<file path="src/rtl/uart_pkg.sv">
// Shared constants and state encodings for the UART console.
package uart_pkg;

  localparam int unsigned DIV16_DEFAULT = 326;
  localparam int unsigned BITS          = 8;
  localparam int unsigned OVERSAMPLE    = 16;
  localparam int unsigned TICK_W        = $clog2(OVERSAMPLE);
  localparam int unsigned BIT_IDX_W     = $clog2(BITS);

  typedef enum logic [1:0] {
    TX_IDLE,
    TX_START,
    TX_DATA,
    TX_STOP
  } tx_state_t;

  typedef enum logic [2:0] {
    RX_IDLE,
    RX_START,
    RX_DATA,
    RX_STOP,
    RX_WAIT_HIGH
  } rx_state_t;

endpackage

</file>
<file path="src/rtl/uart_baud_gen.sv">
// Free-running 16x oversample tick generator shared by TX and RX.
module uart_baud_gen
  import uart_pkg::*;
#(
  parameter int unsigned DIV16 = DIV16_DEFAULT
) (
  input  logic clk,
  input  logic reset,
  output logic tick
);

  localparam int unsigned CNT_W = $clog2(DIV16);
  localparam logic [CNT_W-1:0] LAST = CNT_W'(DIV16 - 1);

  logic [CNT_W-1:0] count;

  // Count 0..DIV16-1 and wrap.
  always_ff @(posedge clk) begin
    if (reset) begin
      count <= '0;
    end else if (count == LAST) begin
      count <= '0;
    end else begin
      count <= count + 1'b1;
    end
  end

  assign tick = (count == LAST);

endmodule

</file>
<file path="src/rtl/uart_console.sv">
// 8N1 UART transmitter and receiver sharing one oversample tick.
module uart_console
  import uart_pkg::*;
#(
  parameter int unsigned DIV16 = DIV16_DEFAULT
) (
  input  logic       clk,
  input  logic       reset,
  input  logic [7:0] tx_data,
  input  logic       tx_load,
  output logic       tx_ready,
  output logic       rs232_tx,
  input  logic       rs232_rx,
  output logic [7:0] rx_data,
  output logic       rx_valid,
  input  logic       rx_ack,
  output logic       rx_overrun,
  output logic       rx_frame_err
);

  localparam logic [TICK_W-1:0]    TICK_LAST = TICK_W'(OVERSAMPLE - 1);
  localparam logic [TICK_W-1:0]    TICK_MID  = TICK_W'(OVERSAMPLE / 2 - 1);
  localparam logic [BIT_IDX_W-1:0] BIT_LAST  = BIT_IDX_W'(BITS - 1);

  logic tick;

  uart_baud_gen #(.DIV16(DIV16)) u_baud_gen (
    .clk   (clk),
    .reset (reset),
    .tick  (tick)
  );

  // Transmitter state and next-state signals
  tx_state_t            tx_state, tx_state_n;
  logic [TICK_W-1:0]    tx_tick_cnt, tx_tick_cnt_n;
  logic [BIT_IDX_W-1:0] tx_bit_idx, tx_bit_idx_n;
  logic [7:0]           tx_shift, tx_shift_n;
  logic                 tx_line_n;
  logic                 tx_ready_n;

  // Receiver state and next-state signals
  rx_state_t            rx_state, rx_state_n;
  logic [TICK_W-1:0]    rx_tick_cnt, rx_tick_cnt_n;
  logic [BIT_IDX_W-1:0] rx_bit_idx, rx_bit_idx_n;
  logic [7:0]           rx_shift, rx_shift_n;
  logic [7:0]           rx_data_n;
  logic                 rx_valid_n, rx_overrun_n, rx_frame_err_n;
  logic                 rx_meta, rx_sync;
  logic                 deliver, frame_bad;

  // Transmitter registers.
  always_ff @(posedge clk) begin
    if (reset) begin
      tx_state    <= TX_IDLE;
      tx_tick_cnt <= '0;
      tx_bit_idx  <= '0;
      tx_shift    <= '0;
      rs232_tx    <= 1'b1;
      tx_ready    <= 1'b1;
    end else begin
      tx_state    <= tx_state_n;
      tx_tick_cnt <= tx_tick_cnt_n;
      tx_bit_idx  <= tx_bit_idx_n;
      tx_shift    <= tx_shift_n;
      rs232_tx    <= tx_line_n;
      tx_ready    <= tx_ready_n;
    end
  end

  // Transmitter next state: each bit held for 16 ticks, LSB first.
  always_comb begin
    tx_state_n    = tx_state;
    tx_tick_cnt_n = tx_tick_cnt;
    tx_bit_idx_n  = tx_bit_idx;
    tx_shift_n    = tx_shift;
    tx_line_n     = rs232_tx;
    unique case (tx_state)
      TX_IDLE: begin
        tx_line_n = 1'b1;
        if (tx_load) begin
          tx_state_n    = TX_START;
          tx_shift_n    = tx_data;
          tx_tick_cnt_n = '0;
          tx_line_n     = 1'b0;
        end
      end
      TX_START: begin
        if (tick) begin
          tx_tick_cnt_n = tx_tick_cnt + 1'b1;
          if (tx_tick_cnt == TICK_LAST) begin
            tx_state_n   = TX_DATA;
            tx_bit_idx_n = '0;
            tx_line_n    = tx_shift[0];
          end
        end
      end
      TX_DATA: begin
        if (tick) begin
          tx_tick_cnt_n = tx_tick_cnt + 1'b1;
          if (tx_tick_cnt == TICK_LAST) begin
            if (tx_bit_idx == BIT_LAST) begin
              tx_state_n = TX_STOP;
              tx_line_n  = 1'b1;
            end else begin
              tx_bit_idx_n = tx_bit_idx + 1'b1;
              tx_shift_n   = {1'b0, tx_shift[7:1]};
              tx_line_n    = tx_shift[1];
            end
          end
        end
      end
      TX_STOP: begin
        if (tick) begin
          tx_tick_cnt_n = tx_tick_cnt + 1'b1;
          if (tx_tick_cnt == TICK_LAST) begin
            tx_state_n = TX_IDLE;
            tx_line_n  = 1'b1;
          end
        end
      end
      default: begin
        tx_state_n = TX_IDLE;
        tx_line_n  = 1'b1;
      end
    endcase
    tx_ready_n = (tx_state_n == TX_IDLE);
  end

  // Receiver registers, including the input synchronizer.
  always_ff @(posedge clk) begin
    if (reset) begin
      rx_meta      <= 1'b1;
      rx_sync      <= 1'b1;
      rx_state     <= RX_IDLE;
      rx_tick_cnt  <= '0;
      rx_bit_idx   <= '0;
      rx_shift     <= '0;
      rx_data      <= '0;
      rx_valid     <= 1'b0;
      rx_overrun   <= 1'b0;
      rx_frame_err <= 1'b0;
    end else begin
      rx_meta      <= rs232_rx;
      rx_sync      <= rx_meta;
      rx_state     <= rx_state_n;
      rx_tick_cnt  <= rx_tick_cnt_n;
      rx_bit_idx   <= rx_bit_idx_n;
      rx_shift     <= rx_shift_n;
      rx_data      <= rx_data_n;
      rx_valid     <= rx_valid_n;
      rx_overrun   <= rx_overrun_n;
      rx_frame_err <= rx_frame_err_n;
    end
  end

  // Receiver next state: mid-bit sampling, then delivery and status flags.
  always_comb begin
    rx_state_n    = rx_state;
    rx_tick_cnt_n = rx_tick_cnt;
    rx_bit_idx_n  = rx_bit_idx;
    rx_shift_n    = rx_shift;
    deliver       = 1'b0;
    frame_bad     = 1'b0;
    unique case (rx_state)
      RX_IDLE: begin
        if (!rx_sync) begin
          rx_state_n    = RX_START;
          rx_tick_cnt_n = '0;
        end
      end
      RX_START: begin
        if (tick) begin
          rx_tick_cnt_n = rx_tick_cnt + 1'b1;
          if (rx_tick_cnt == TICK_MID) begin
            rx_tick_cnt_n = '0;
            rx_bit_idx_n  = '0;
            rx_state_n    = rx_sync ? RX_IDLE : RX_DATA;
          end
        end
      end
      RX_DATA: begin
        if (tick) begin
          rx_tick_cnt_n = rx_tick_cnt + 1'b1;
          if (rx_tick_cnt == TICK_LAST) begin
            rx_shift_n = {rx_sync, rx_shift[7:1]};
            if (rx_bit_idx == BIT_LAST) begin
              rx_state_n = RX_STOP;
            end else begin
              rx_bit_idx_n = rx_bit_idx + 1'b1;
            end
          end
        end
      end
      RX_STOP: begin
        if (tick) begin
          rx_tick_cnt_n = rx_tick_cnt + 1'b1;
          if (rx_tick_cnt == TICK_LAST) begin
            if (rx_sync) begin
              deliver    = 1'b1;
              rx_state_n = RX_IDLE;
            end else begin
              frame_bad  = 1'b1;
              rx_state_n = RX_WAIT_HIGH;
            end
          end
        end
      end
      RX_WAIT_HIGH: begin
        if (rx_sync) begin
          rx_state_n = RX_IDLE;
        end
      end
      default: rx_state_n = RX_IDLE;
    endcase

    rx_data_n      = rx_data;
    rx_valid_n     = rx_valid;
    rx_overrun_n   = rx_overrun;
    rx_frame_err_n = rx_frame_err;
    if (rx_ack) begin
      rx_valid_n     = 1'b0;
      rx_overrun_n   = 1'b0;
      rx_frame_err_n = 1'b0;
    end
    // A byte arriving while the previous one is still unread is dropped.
    if (deliver) begin
      rx_valid_n = 1'b1;
      if (!rx_valid || rx_ack) begin
        rx_data_n = rx_shift;
      end else begin
        rx_overrun_n = 1'b1;
      end
    end
    if (frame_bad) begin
      rx_frame_err_n = 1'b1;
    end
  end

endmodule

</file>
<file path="config.mk">
export PLATFORM = asap7
export DESIGN_NAME = uart_console
export DESIGN_NICKNAME = d
export VERILOG_FILES = /design/src/rtl/uart_pkg.sv /design/src/rtl/uart_baud_gen.sv /design/src/rtl/uart_console.sv
export SDC_FILE = /design/constraint.sdc
export NUM_CORES = 1
export LEC_CHECK = 0
export ABC_AREA = 1
export BUFFER_PORTS_ARGS = -buffer_cell BUFx3_ASAP7_75t_R
export CAP_MARGIN = 10
export CORE_MARGIN = 2
export CORE_UTILIZATION = 44
export CORNER = TC
export CTS_BUF_LIST = BUFx8_ASAP7_75t_R
export CTS_CLUSTER_SIZE = 28
export DETAILED_ROUTE_END_ITERATION = 10
export PLACE_DENSITY = 0.65
export SKIP_LAST_GASP = 1
export SYNTH_ARGS = -nofsm -noshare
export SYNTH_HDL_FRONTEND = slang
export SYNTH_SLANG_ARGS = --single-unit
</file>
<file path="constraint.sdc">
# times in ps, capacitances in fF
create_clock -name clk -period 230 [get_ports clk]
set_input_delay 23 -clock clk [delete_from_list [all_inputs] [get_ports clk]]
set_output_delay 23 -clock clk [all_outputs]
set_load 5 [all_outputs]
</file>
==> results of run 1 <==
[tightest hold or removal path: stages]
cell and delay, ps:
BUFx3 15, NOR2x1 11, AOI21x1 11, OAI21x1 9
[registers in the layout, indices dropped and copies added, names as in the netlist, 3 cells and up]
register / flops
u_baud_gen.count: 9
rx_shift: 8
tx_tick_cnt: 4
rx_data: 8
rx_state: 3
rx_bit_idx: 3
tx_shift: 8
tx_bit_idx: 3
rx_tick_cnt: 4
[area by class of cell]
class / count / area (µm²) / share of cell area [%]
clock buffers: 9 / 1.57 / 2.25
well taps: 78 / 2.27 / 3.25
repair buffers: 117 / 11.5 / 16.4
flip-flops and latches: 59 / 17.2 / 24.6
inverters: 69 / 3.46 / 4.93
clock inverters: 7 / 0.437 / 0.624
multi-input cells: 282 / 33.6 / 48.0
[cell families after synthesis]
logic type / share of synthesized area [%]
AO/OA/AOI/OAI: 23.0
XOR/XNOR: 1.22
buffers and inverters: 8.75
flip-flops: 32.8
AND/OR/NAND/NOR: 34.2
[power by group through the flow]
stage	clock network [mW]	logic (mW)	registers (mW)
CTS	0.267	0.138	0.317
global placement	0	0.134	0.326
global route	0.280	0.149	0.317
finish	0.266	0.143	0.317
detailed placement	0	0.135	0.327
floorplan	0	0.0959	0.328
[synth_stat cells (all sizes together)]
master and number:
NOR3 2, NOR2 44, AND3 23, NAND2 43
XOR2 2, OAI21 23, AO32 1, DFFHQN 59
AND4 1, AOI21 39, BUF 11, INV 69
AOI22 1, XNOR2 2, OA21 14, OR3 4
OR4 1, AND2 13, NAND3 31, AO21 36
OR2 1
[per-layer routing]
layer,part of all wire [%],wire length (µm),vias to the layer above
M7,0,0,-
M6,0,0,0
M5,2.7,27,0
M4,5.1,50,30
M3,52,515,110
M2,40,391,2070
M1,-,-,1588
[final timing paths]
check                           depth (start not counted)           to                 from
worst min-delay path                                    4     tx_ready              tx_load
worst max register to register                          9  tx_state[0]  u_baud_gen.count[8]
worst max-delay path                                    9  tx_state[0]  u_baud_gen.count[8]
worst min register to register                          1      rx_sync              rx_meta
[timing repair]
action                     CTS  global route
hold buffers                 1             1
setup buffers               10             6
pin swaps                   46            46
resized for setup           28            18
setup endpoints to repair   48            51
hold endpoints to repair     3             2
cloned                       2             0
==> summary.txt, run 1 <==
Routing
  • Avg WL per Cell: about 1.6 µm
  • Drc violations: 0
  • Initial DRC count: between 60 and 70
  • Routed wire length: slightly below 1000 µm
  • Via count: 3,798
  • Drt pass-1 iters: 3
  • Post-route ant nets: 0
  • Via density: ~6

Global route
  • Busiest grt layer: M2
  • Largest net degree at the start of global routing: 24
  • Grt M3 use: between 10% and 20%
  • GRT Total Usage: approximately 5.6%
  • First-pass GRT wire length: 1660 µm
  • M2 Use GR: 11.6%
  • GR Util M4: approximately 1.7%
  • GRT Residual Overflow: 0
  • Number of global-route vias before repair: between 3k and 4k

Status
  • Status: finished, violations left
  • Failing checks: setup timing

Job
  • Max cap viols: 0

Power
  • Total power: 0.726 mW
  • Clk network pwr share: between 30 and 40%
  • Internal Power: a little over 0.5 mW
  • Lkg Pwr: around 75 nW
  • Pwr Density: slightly above 10,000 mW/mm²
  • Worst ir drop on vdd: about 6700 µV
  • Sequential Power Share: between 40 and 50%
  • Power share of the combinational group: about a fifth
  • Sw Share: a little under 30%
  • Switching power: ~0.21 mW

Worst setup path
  • Critical path endpoint category: register
  • CP required: between 200 and 300 ps
  • Critical-path cell list: INVx3, NAND3x2, BUFx4f, NOR2x2, NAND2x2, BUFx6f, OAI21x1, AOI21x1, AND2x2
  • Slowest cell on crit path: DFFHQNx1
  • Crit Path Class: register to register
  • CP bufs+invs: 3
  • Crit path largest cell delay: 61 ps
  • CP top delay family: simple AND/OR/NAND/NOR gates
  • Reg2reg setup slack: -15 ps
  • Startpoint Class: register
  • Arrival time worst endpoint: roughly 290 ps
  • CP Max Fanout: 4

Timing
  • Final Max Tran Viols: 0
  • Tmin final: roughly 240 ps
  • Achievable frequency: about 4 GHz
  • Worst slew pin tran: 101 ps
  • Worst Skew: 3.06 ps
  • RSZ-0062 raised after global routing: true
  • Tcrit/Tclk final: 107%
  • Post-Route Setup TNS: -359 ps
  • Final setup vio count: 45
  • Final Hold Violating Endpoints: 0
  • Setup WS post-layout: -15.0 ps
  • Rel. slew slack: around two thirds
  • Min Hold Slack: approximately 2.9 ps

Finish
  • Layout Cells excl Fill: around 620
  • Ant. Diodes: 0
  • Nets@finish: between 500 and 600
  • Share of layout cells above drive strength 1: a little over two fifths
  • Most frequent cells in the layout: BUFx3 (93), DFFHQNx1 (59), INVx1 (50)
  • Fillcell total: ~620
  • Area delta synth->final: 33.4%
  • Commonest non-fill, non-tap cell in the layout: BUFx3
  • Core Util, Final: 61.3%
  • Fin area: about 70 µm²

Synthesis
  • Seq/Total Area, Yosys: roughly 33%
  • Distinct cells, synth: 34
  • Synthesized Nets: roughly 430
  • Number of synthesized register bits: between 50 and 60
  • Post-synthesis cell count: 420
  • Synth warn: 1
  • Post-synth top area share: 32.8%
  • Post-synthesis cell area: between 50 and 60 µm²
  • Avg Inst Size Synth: 0.125 µm²
  • Top cells by area, synth: DFFHQNx1 (33%), NAND3x1 (8.9%), AOI21x1 (8.7%)
  • Cell taking the most area after synthesis: DFFHQNx1

Die
  • Starting Density: between 40 and 50%
  • Die width: approximately 15 µm
  • Die area: 223 µm²
  • Rows: 39
  • Die Y: between 10 and 15 µm
  • Ports: 26
  • Floorplan Core Area: roughly 110 µm²

Place
  • I/O Buffers: 25
  • Area after DPL: about 63 µm²
  • Post-Place Setup Slack: -19.9 ps
  • Placer Congestion: 0.544
  • Placed cells: a little under 600
  • Post-DP HPWL: approximately 740 µm

Clock tree
  • Clk slew on worst S/H paths: around 15 ps
  • Skew-Pair Late Insertion Delay: about 53 ps
  • CTS Buf Count: 9
  • Longest Clk Path Bufs: 2
  • TritonCTS clock tree: built
  • Root Buffer: BUFx8
  • H-tree levels: 3
  • Clock Sinks: about 60

Min path
  • Worst Hold Class: input pin to register
Note: power is estimated with default switching activity, not from simulation.
==> inputs of run 2 (changes only) <==
- CELL_PAD_IN_SITES_DETAIL_PLACEMENT: default -> 0
- CELL_PAD_IN_SITES_GLOBAL_PLACEMENT: default -> 1
- PLACE_DENSITY: 0.65 -> default
- PLACE_DENSITY_LB_ADDON: default -> 0.1
==> summary.txt, run 2 (synthesized netlist as in run 1, its figures left out) <==
Status
  • Status: finished, violations left (unchanged)
  • Failing checks: setup timing (unchanged)

Worst setup path
  • Critical path endpoint category: register (unchanged)
  • CP Max Fanout: 8 (was 4)
  • Startpoint Class: register (unchanged)
  • FF-to-FF path depth: 9 (unchanged)
  • CP required: 271 ps (about the same)
  • CP startpoint: rx_tick_cnt[0] (was u_baud_gen.count[8])
  • Arrival time worst endpoint: 287 ps (was 286 ps)
  • Crit Path Class: register to register (unchanged)
  • Launch point of the worst reg-to-reg path: rx_tick_cnt[0] (was u_baud_gen.count[8])

Power
  • Worst ir drop on vdd: 6480 µV (was 6750 µV)
  • Internal Power: 0.504 mW (was 0.513 mW)
  • Pwr Density: 10,200 mW/mm² (was 10,400 mW/mm²)
  • Power share of the combinational group: 19.0% (was 19.8%)
  • Total power: 0.702 mW (was 0.726 mW)
  • Sequential Power Share: 45.3% (was 43.7%)
  • Clk network pwr share: 35.7% (was 36.6%)
  • Switching power: 0.198 mW (was 0.214 mW)
  • Sw Share: 28.2% (was 29.4%)
  • Lkg Pwr: 73.8 nW (was 75.0 nW)

Die
  • Starting Density: 45.9% (unchanged)
  • Rows: 39 (unchanged)
  • Floorplan Core Area: 114 µm² (unchanged)
  • Die area: 223 µm² (unchanged)
  • Ports: 26 (unchanged)
  • Die width: 14.9 µm (unchanged)
  • Die Y: 14.9 µm (unchanged)

Routing
  • Via count: 3,727 (was 3,798)
  • Initial DRC count: 73 (was 62)
  • Routed wire length: 963 µm (was 984 µm)
  • Post-route ant nets: 0 (unchanged)
  • M4 wire len: 54 µm (was 50 µm)
  • Via density: 5.98 (was 6.12)
  • Drc violations: 0 (unchanged)
  • Avg WL per Cell: 1.55 µm (was 1.58 µm)
  • Wl on M2: 399 µm (was 391 µm)
  • Drt pass-1 iters: 3 (unchanged)
  • Routed wl M3: 484 µm (was 515 µm)

Finish
  • Commonest non-fill, non-tap cell in the layout: BUFx3 (unchanged)
  • Fin area: 69.0 µm² (was 70.0 µm²)
  • Nets@finish: 553 (was 551)
  • Most frequent cells in the layout: BUFx3 (100), DFFHQNx1 (59), INVx1 (56) (was BUFx3 (93), DFFHQNx1 (59), INVx1 (50))
  • Layout Cells excl Fill: 623 (was 621)
  • Area delta synth->final: 31.5% (was 33.4%)
  • Largest register by flop count: u_baud_gen.count (unchanged)
  • Share of layout cells above drive strength 1: 40.9% (was 42.9%)
  • Core Util, Final: 60.4% (was 61.3%)
  • Max FFs per register: 9 (unchanged)
  • Ant. Diodes: 0 (unchanged)

Place
  • Placer Congestion: 0.519 (was 0.544)
  • Placed cells: 586 (unchanged)
  • Area after DPL: 63.4 µm² (unchanged)
  • Post-DP HPWL: 730 µm (was 738 µm)
  • I/O Buffers: 25 (unchanged)

Timing
  • Setup WS post-layout: -16.3 ps (was -15.0 ps)
  • Achievable frequency: 4.06 GHz (was 4.08 GHz)
  • Final Hold Violating Endpoints: 0 (unchanged)
  • Worst slew pin tran: 78.2 ps (was 101 ps)
  • RSZ-0062 raised after global routing: true (unchanged)
  • Tcrit/Tclk final: 107% (about the same)
  • Worst Skew: 2.92 ps (was 3.06 ps)
  • Tmin final: 246 ps (was 245 ps)
  • Min Hold Slack: 4.95 ps (was 2.92 ps)
  • Final Max Tran Viols: 0 (unchanged)
  • Rel. slew slack: 75.6% (was 68.5%)
  • Final setup vio count: 46 (was 45)

Clock tree
  • Clock Sinks: 59 (unchanged)
  • H-tree levels: 3 (unchanged)
  • Skew-Pair Late Insertion Delay: 53 ps (about the same)
  • Clk slew on worst S/H paths: 13 ps (was 15 ps)
  • CTS Buf Count: 9 (unchanged)
  • Root Buffer: BUFx8 (unchanged)
  • TritonCTS clock tree: built (unchanged)
  • Longest Clk Path Bufs: 2 (unchanged)

Global route
  • Largest net degree at the start of global routing: 29 (was 24)
  • Grt M3 use: 10.7% (was 11.5%)
  • M2 Use GR: 12.4% (was 11.6%)
  • GRT Total Usage: 5.57% (about the same)
  • GR Util M4: 2.17% (was 1.70%)
  • GRT Residual Overflow: 0 (unchanged)
  • Number of global-route vias before repair: 3,649 (was 3,795)
  • Busiest grt layer: M2 (unchanged)
  • First-pass GRT wire length: 1660 µm (about the same)

Min path
  • WHS Path Cells: 4 (unchanged)
  • Worst Hold Class: input pin to register (unchanged)
  • Hold_sp: tx_load (unchanged)

Job
  • Max cap viols: 0 (unchanged)
run 2: routing by layer:
layer / vias up / share of wire [%]
M1: 1595 / -
M2: 2005 / 41
M3: 100 / 50
M4: 27 / 5.6
M5: 0 / 2.5
M6: 0 / 0
M7: - / 0
run 2: area by class of cell:
type | count | area [µm²]
clock buffer | 9 | 1.57
clock inverter | 7 | 0.350
fill | 626 | 45.3
inverter | 69 | 3.41
multi-input combinational | 281 | 32.7
sequential | 59 | 17.2
tap | 78 | 2.27
timing repair buffer | 120 | 11.5
run 2: final timing paths:
check	to	slack, ps
setup / recovery	rx_shift[0]	-16
setup reg to reg	rx_shift[0]	-16
hold / removal	tx_ready	5
hold reg to reg	rx_sync	49
run 2: through the flow:
stage	setup slack, ps	TNS [ps]
2_1_floorplan	-29.5	-643
5_1_grt	-25.1	-895
6_report	-16.3	-441
3_5_place_dp	-28.1	-799
4_1_cts	-18.2	-540
3_3_place_gp	-23.2	-701
run 2: power by group through the flow:
stage	Combinational [mW]	Sequential (mW)	Clock, mW
2_1_floorplan	0.0959	0.328	0
3_5_place_dp	0.129	0.327	0
3_3_place_gp	0.129	0.327	0
6_report	0.133	0.318	0.250
4_1_cts	0.133	0.318	0.255
5_1_grt	0.140	0.318	0.268
run 2: timing repair:
| item | 4_1_cts | 5_1_grt |
|---|---|---|
| endpoints found under the setup margin | 50 | 55 |
| cloned | 0 | 1 |
| hold buffers | 2 | 0 |
| pin swaps | 26 | 18 |
| setup buffers | 13 | 5 |
| endpoints found under the hold margin | 4 | 0 |
| resized for setup | 21 | 12 |
run 2: critical path, stage by stage (launching register included):
cell and delay, ps:
DFFHQNx1 61, NOR2x2 21, NAND2x2 18, NOR2x2 18
NAND3x2 24, BUFx3 23, NOR2x1 11, BUFx6f 24
NOR2x1 11, OA21x2 21
==> inputs of run 3 (changes only) <==
- ABC_AREA: 1 -> default
==> summary.txt, run 3 <==
Worst setup path
  • CP top delay family: simple AND/OR/NAND/NOR gates (unchanged)
  • Critical path endpoint category: register (unchanged)
  • CP Max Fanout: 8 (unchanged)
  • Crit path largest cell delay: 59 ps (was 61 ps)
  • CP required: 270 ps (was 271 ps)
  • CP bufs+invs: 1 (was 2)
  • Crit Path Class: register to register (unchanged)
  • Arrival time worst endpoint: 310 ps (was 287 ps)
  • Critical-path cell list: NOR2x1, AND5x2, NAND2x2, OR5x1, BUFx6f, NAND2x1, OA211x2 (was NOR2x2, NAND2x2, NOR2x2, NAND3x2, BUFx3, NOR2x1, BUFx6f, NOR2x1, OA21x2)
  • Crit path depth: 7 (was 9)
  • Startpoint Class: register (unchanged)
  • FF-to-FF path depth: 7 (was 9)
  • Slowest cell on crit path: DFFHQNx1 (unchanged)

Die
  • Starting Density: 46.0% (was 45.9%)
  • Rows: 35 (was 39)
  • Floorplan Core Area: 91.9 µm² (was 114 µm²)
  • Die width: 13.8 µm (was 14.9 µm)
  • Die area: 190 µm² (was 223 µm²)
  • Die Y: 13.8 µm (was 14.9 µm)
  • Ports: 26 (unchanged)

Synthesis
  • Seq/Total Area, Yosys: 40.7% (was 32.8%)
  • Post-synth top cells: DFFHQNx1 (59), INVx1 (47), NAND2x1 (44), OA211x2 (27), AND3x1 (25) (was DFFHQNx1 (59), INVx1 (58), AOI21x1 (39), NOR2x1 (37), NAND2x1 (36))
  • Post-synthesis cell count: 330 (was 420)
  • Count leader, synth: DFFHQNx1 (unchanged)
  • Post-synthesis cell area: 42.3 µm² (was 52.5 µm²)
  • Post-synth ARST share: 0% (unchanged)
  • Distinct cells, synth: 34 (unchanged)
  • Post-synth top area share: 40.7% (was 32.8%)
  • Top cells by area, synth: DFFHQNx1 (41%), NAND2x1 (9.1%), OA211x2 (7.4%) (was DFFHQNx1 (33%), NAND3x1 (8.9%), AOI21x1 (8.7%))
  • Synth warn: 1 (unchanged)
  • Cell taking the most area after synthesis: DFFHQNx1 (unchanged)
  • Synthesized Nets: 343 (was 433)
  • Avg Inst Size Synth: 0.128 µm² (was 0.125 µm²)
  • Top FF cell, synth: DFFHQNx1 (unchanged)
  • Number of synthesized register bits: 59 (unchanged)

Timing
  • Final Hold Violating Endpoints: 0 (unchanged)
  • Min Hold Slack: 1.10 ps (was 4.95 ps)
  • Final setup vio count: 49 (was 46)
  • Final Max Tran Viols: 0 (unchanged)
  • Rel. slew slack: 85.5% (was 75.6%)
  • Tmin final: 270 ps (was 246 ps)
  • Achievable frequency: 3.71 GHz (was 4.06 GHz)
  • RSZ-0062 raised after global routing: true (unchanged)
  • Worst slew pin tran: 46.3 ps (was 78.2 ps)
  • Worst Skew: 2.72 ps (was 2.92 ps)
  • Setup WS post-layout: -39.6 ps (was -16.3 ps)
  • Tcrit/Tclk final: 117% (was 107%)

Place
  • Post-DP HPWL: 548 µm (was 730 µm)
  • Placer Congestion: 0.533 (was 0.519)
  • Placed cells: 478 (was 586)
  • I/O Buffers: 25 (unchanged)

Finish
  • Layout Cells excl Fill: 513 (was 623)
  • Most frequent cells in the layout: BUFx3 (92), DFFHQNx1 (58), INVx1 (44) (was BUFx3 (100), DFFHQNx1 (59), INVx1 (56))
  • Ant. Diodes: 0 (unchanged)
  • Nets@finish: 451 (was 553)
  • Core Util, Final: 61.9% (was 60.4%)
  • Commonest non-fill, non-tap cell in the layout: BUFx3 (unchanged)
  • Area delta synth->final: 34.5% (was 31.5%)
  • Largest register by flop count: u_baud_gen.count (unchanged)
  • Share of layout cells above drive strength 1: 46.0% (was 40.9%)
  • Max FFs per register: 9 (unchanged)

Power
  • Lkg Pwr: 61.8 nW (was 73.8 nW)
  • Pwr Density: 14,100 mW/mm² (was 10,200 mW/mm²)
  • Worst ir drop on vdd: 6660 µV (was 6480 µV)

Routing
  • Initial DRC count: 105 (was 73)
  • M4 wire len: 51 µm (was 54 µm)
  • Drt pass-1 iters: 4 (was 3)
  • Wl on M2: 334 µm (was 399 µm)
  • Via density: 6.16 (was 5.98)
  • Routed wire length: 780 µm (was 963 µm)
  • Via count: 3,159 (was 3,727)
  • Drc violations: 0 (unchanged)
  • Post-route ant nets: 0 (unchanged)
  • Routed wl M3: 376 µm (was 484 µm)
  • Avg WL per Cell: 1.52 µm (was 1.55 µm)

Clock tree
  • H-tree levels: 3 (unchanged)
  • Longest Clk Path Bufs: 2 (unchanged)
  • Skew-Pair Late Insertion Delay: 52 ps (was 53 ps)
  • CTS Buf Count: 9 (unchanged)
  • Clock Sinks: 59 (unchanged)
  • Root Buffer: BUFx8 (unchanged)
  • Clk slew on worst S/H paths: 14 ps (was 13 ps)
  • TritonCTS clock tree: built (unchanged)

Min path
  • Worst Hold Class: input pin to register (unchanged)
  • WHS Path Cells: 3 (was 4)

Job
  • Max cap viols: 0 (unchanged)

Global route
  • First-pass GRT wire length: 1320 µm (was 1660 µm)
  • Number of global-route vias before repair: 3,014 (was 3,649)
  • Largest net degree at the start of global routing: 31 (was 29)
  • GRT Residual Overflow: 0 (unchanged)
  • GRT Total Usage: 5.10% (was 5.57%)

Status
  • Failing checks: setup timing (unchanged)
  • Status: finished, violations left (unchanged)
-- run 3: changes by cell type in the layout (fill, tap and decap cells not counted), moves of 11 or more --
cell,change
INVx2,-11
NAND2x2,-11
AO21x1,-22
NAND3x1,-24
NOR2x1,-20
NAND2x1,+13
OAI21x1,-11
AOI21x1,-35
INVx1,-12
OA211x2,+27
-- run 3: per-stage QoR --
| step | TNS, ps | worst slack (ps) | instance area [µm²] | total power [mW] |
|---|---|---|---|---|
| global placement | -1386 | -43.0 | 51.6 | 0.489 |
| global route | -1576 | -46.3 | 56.9 | 0.823 |
| floorplan | -1543 | -63.3 | 42.7 | 0.444 |
| finish | -1209 | -39.6 | 56.9 | 0.801 |
| detailed placement | -1445 | -47.9 | 51.6 | 0.490 |
| CTS | -1186 | -38.1 | 55.8 | 0.800 |
-- run 3: final cells by class --
type,count,area (µm²)
clock inverter,4,0.277
inverter,47,2.10
timing repair buffer,113,10.7
sequential,59,17.2
fill,497,35.0
multi-input combinational,208,22.4
clock buffer,12,2.10
tap,70,2.04
-- run 3: metal layers --
layer  part of all wire, %  track usage, %  vias to the layer above
M1                       -               -                     1342
M6                       0               0                        0
M2                      43            11.6                     1679
M4                     6.5            1.82                       26
M5                     2.3            1.46                        0
M3                      48            9.92                      112
M7                       0               0                        -
-- run 3: logic make-up (layout without fill, tap and decap cells) --
| kind of cell | count (synthesis) | count (layout) | synth area share [%] |
|---|---|---|---|
| DFF | 59 | 59 | 40.7 |
| xor gates and xnor gates | 5 | 5 | 1.90 |
| AOI/OAI and AO/OA | 77 | 77 | 21.4 |
| buffers and inverters | 63 | 176 | 8.52 |
| and+or+nand+nor | 126 | 126 | 27.5 |
-- run 3: power by group --
| part | total, mW | internal (mW) | switching, mW |
|---|---|---|---|
| sequential | 0.332 | 0.321 | 0.0111 |
| combinational | 0.169 | 0.0904 | 0.0788 |
| clock | 0.300 | 0.182 | 0.118 |
-- run 3: final timing paths --
| path | slack, ps | end | startpoint |
|---|---|---|---|
| worst max-delay path | -40 | rx_data[4] | u_baud_gen.count[0] |
| worst min-delay path | 1 | rx_state[0] | reset |
| worst max register to register | -40 | rx_data[4] | u_baud_gen.count[0] |
| worst min register to register | 46 | rx_sync | rx_meta |
-- run 3: tightest hold or removal path, stage by stage --
cell and delay [ps]:
BUFx3 16, NOR2x1 9, AO21x1 19
-- run 3: repair_timing --
action | 4_1_cts | 5_1_grt
gates resized for setup | 13 | 11
setup buffers | 10 | 4
setup endpoints to repair | 48 | 51
hold buffers | 2 | 0
gates cloned | 2 | 1
endpoints found under the hold margin | 2 | 0
pin swaps | 19 | 27
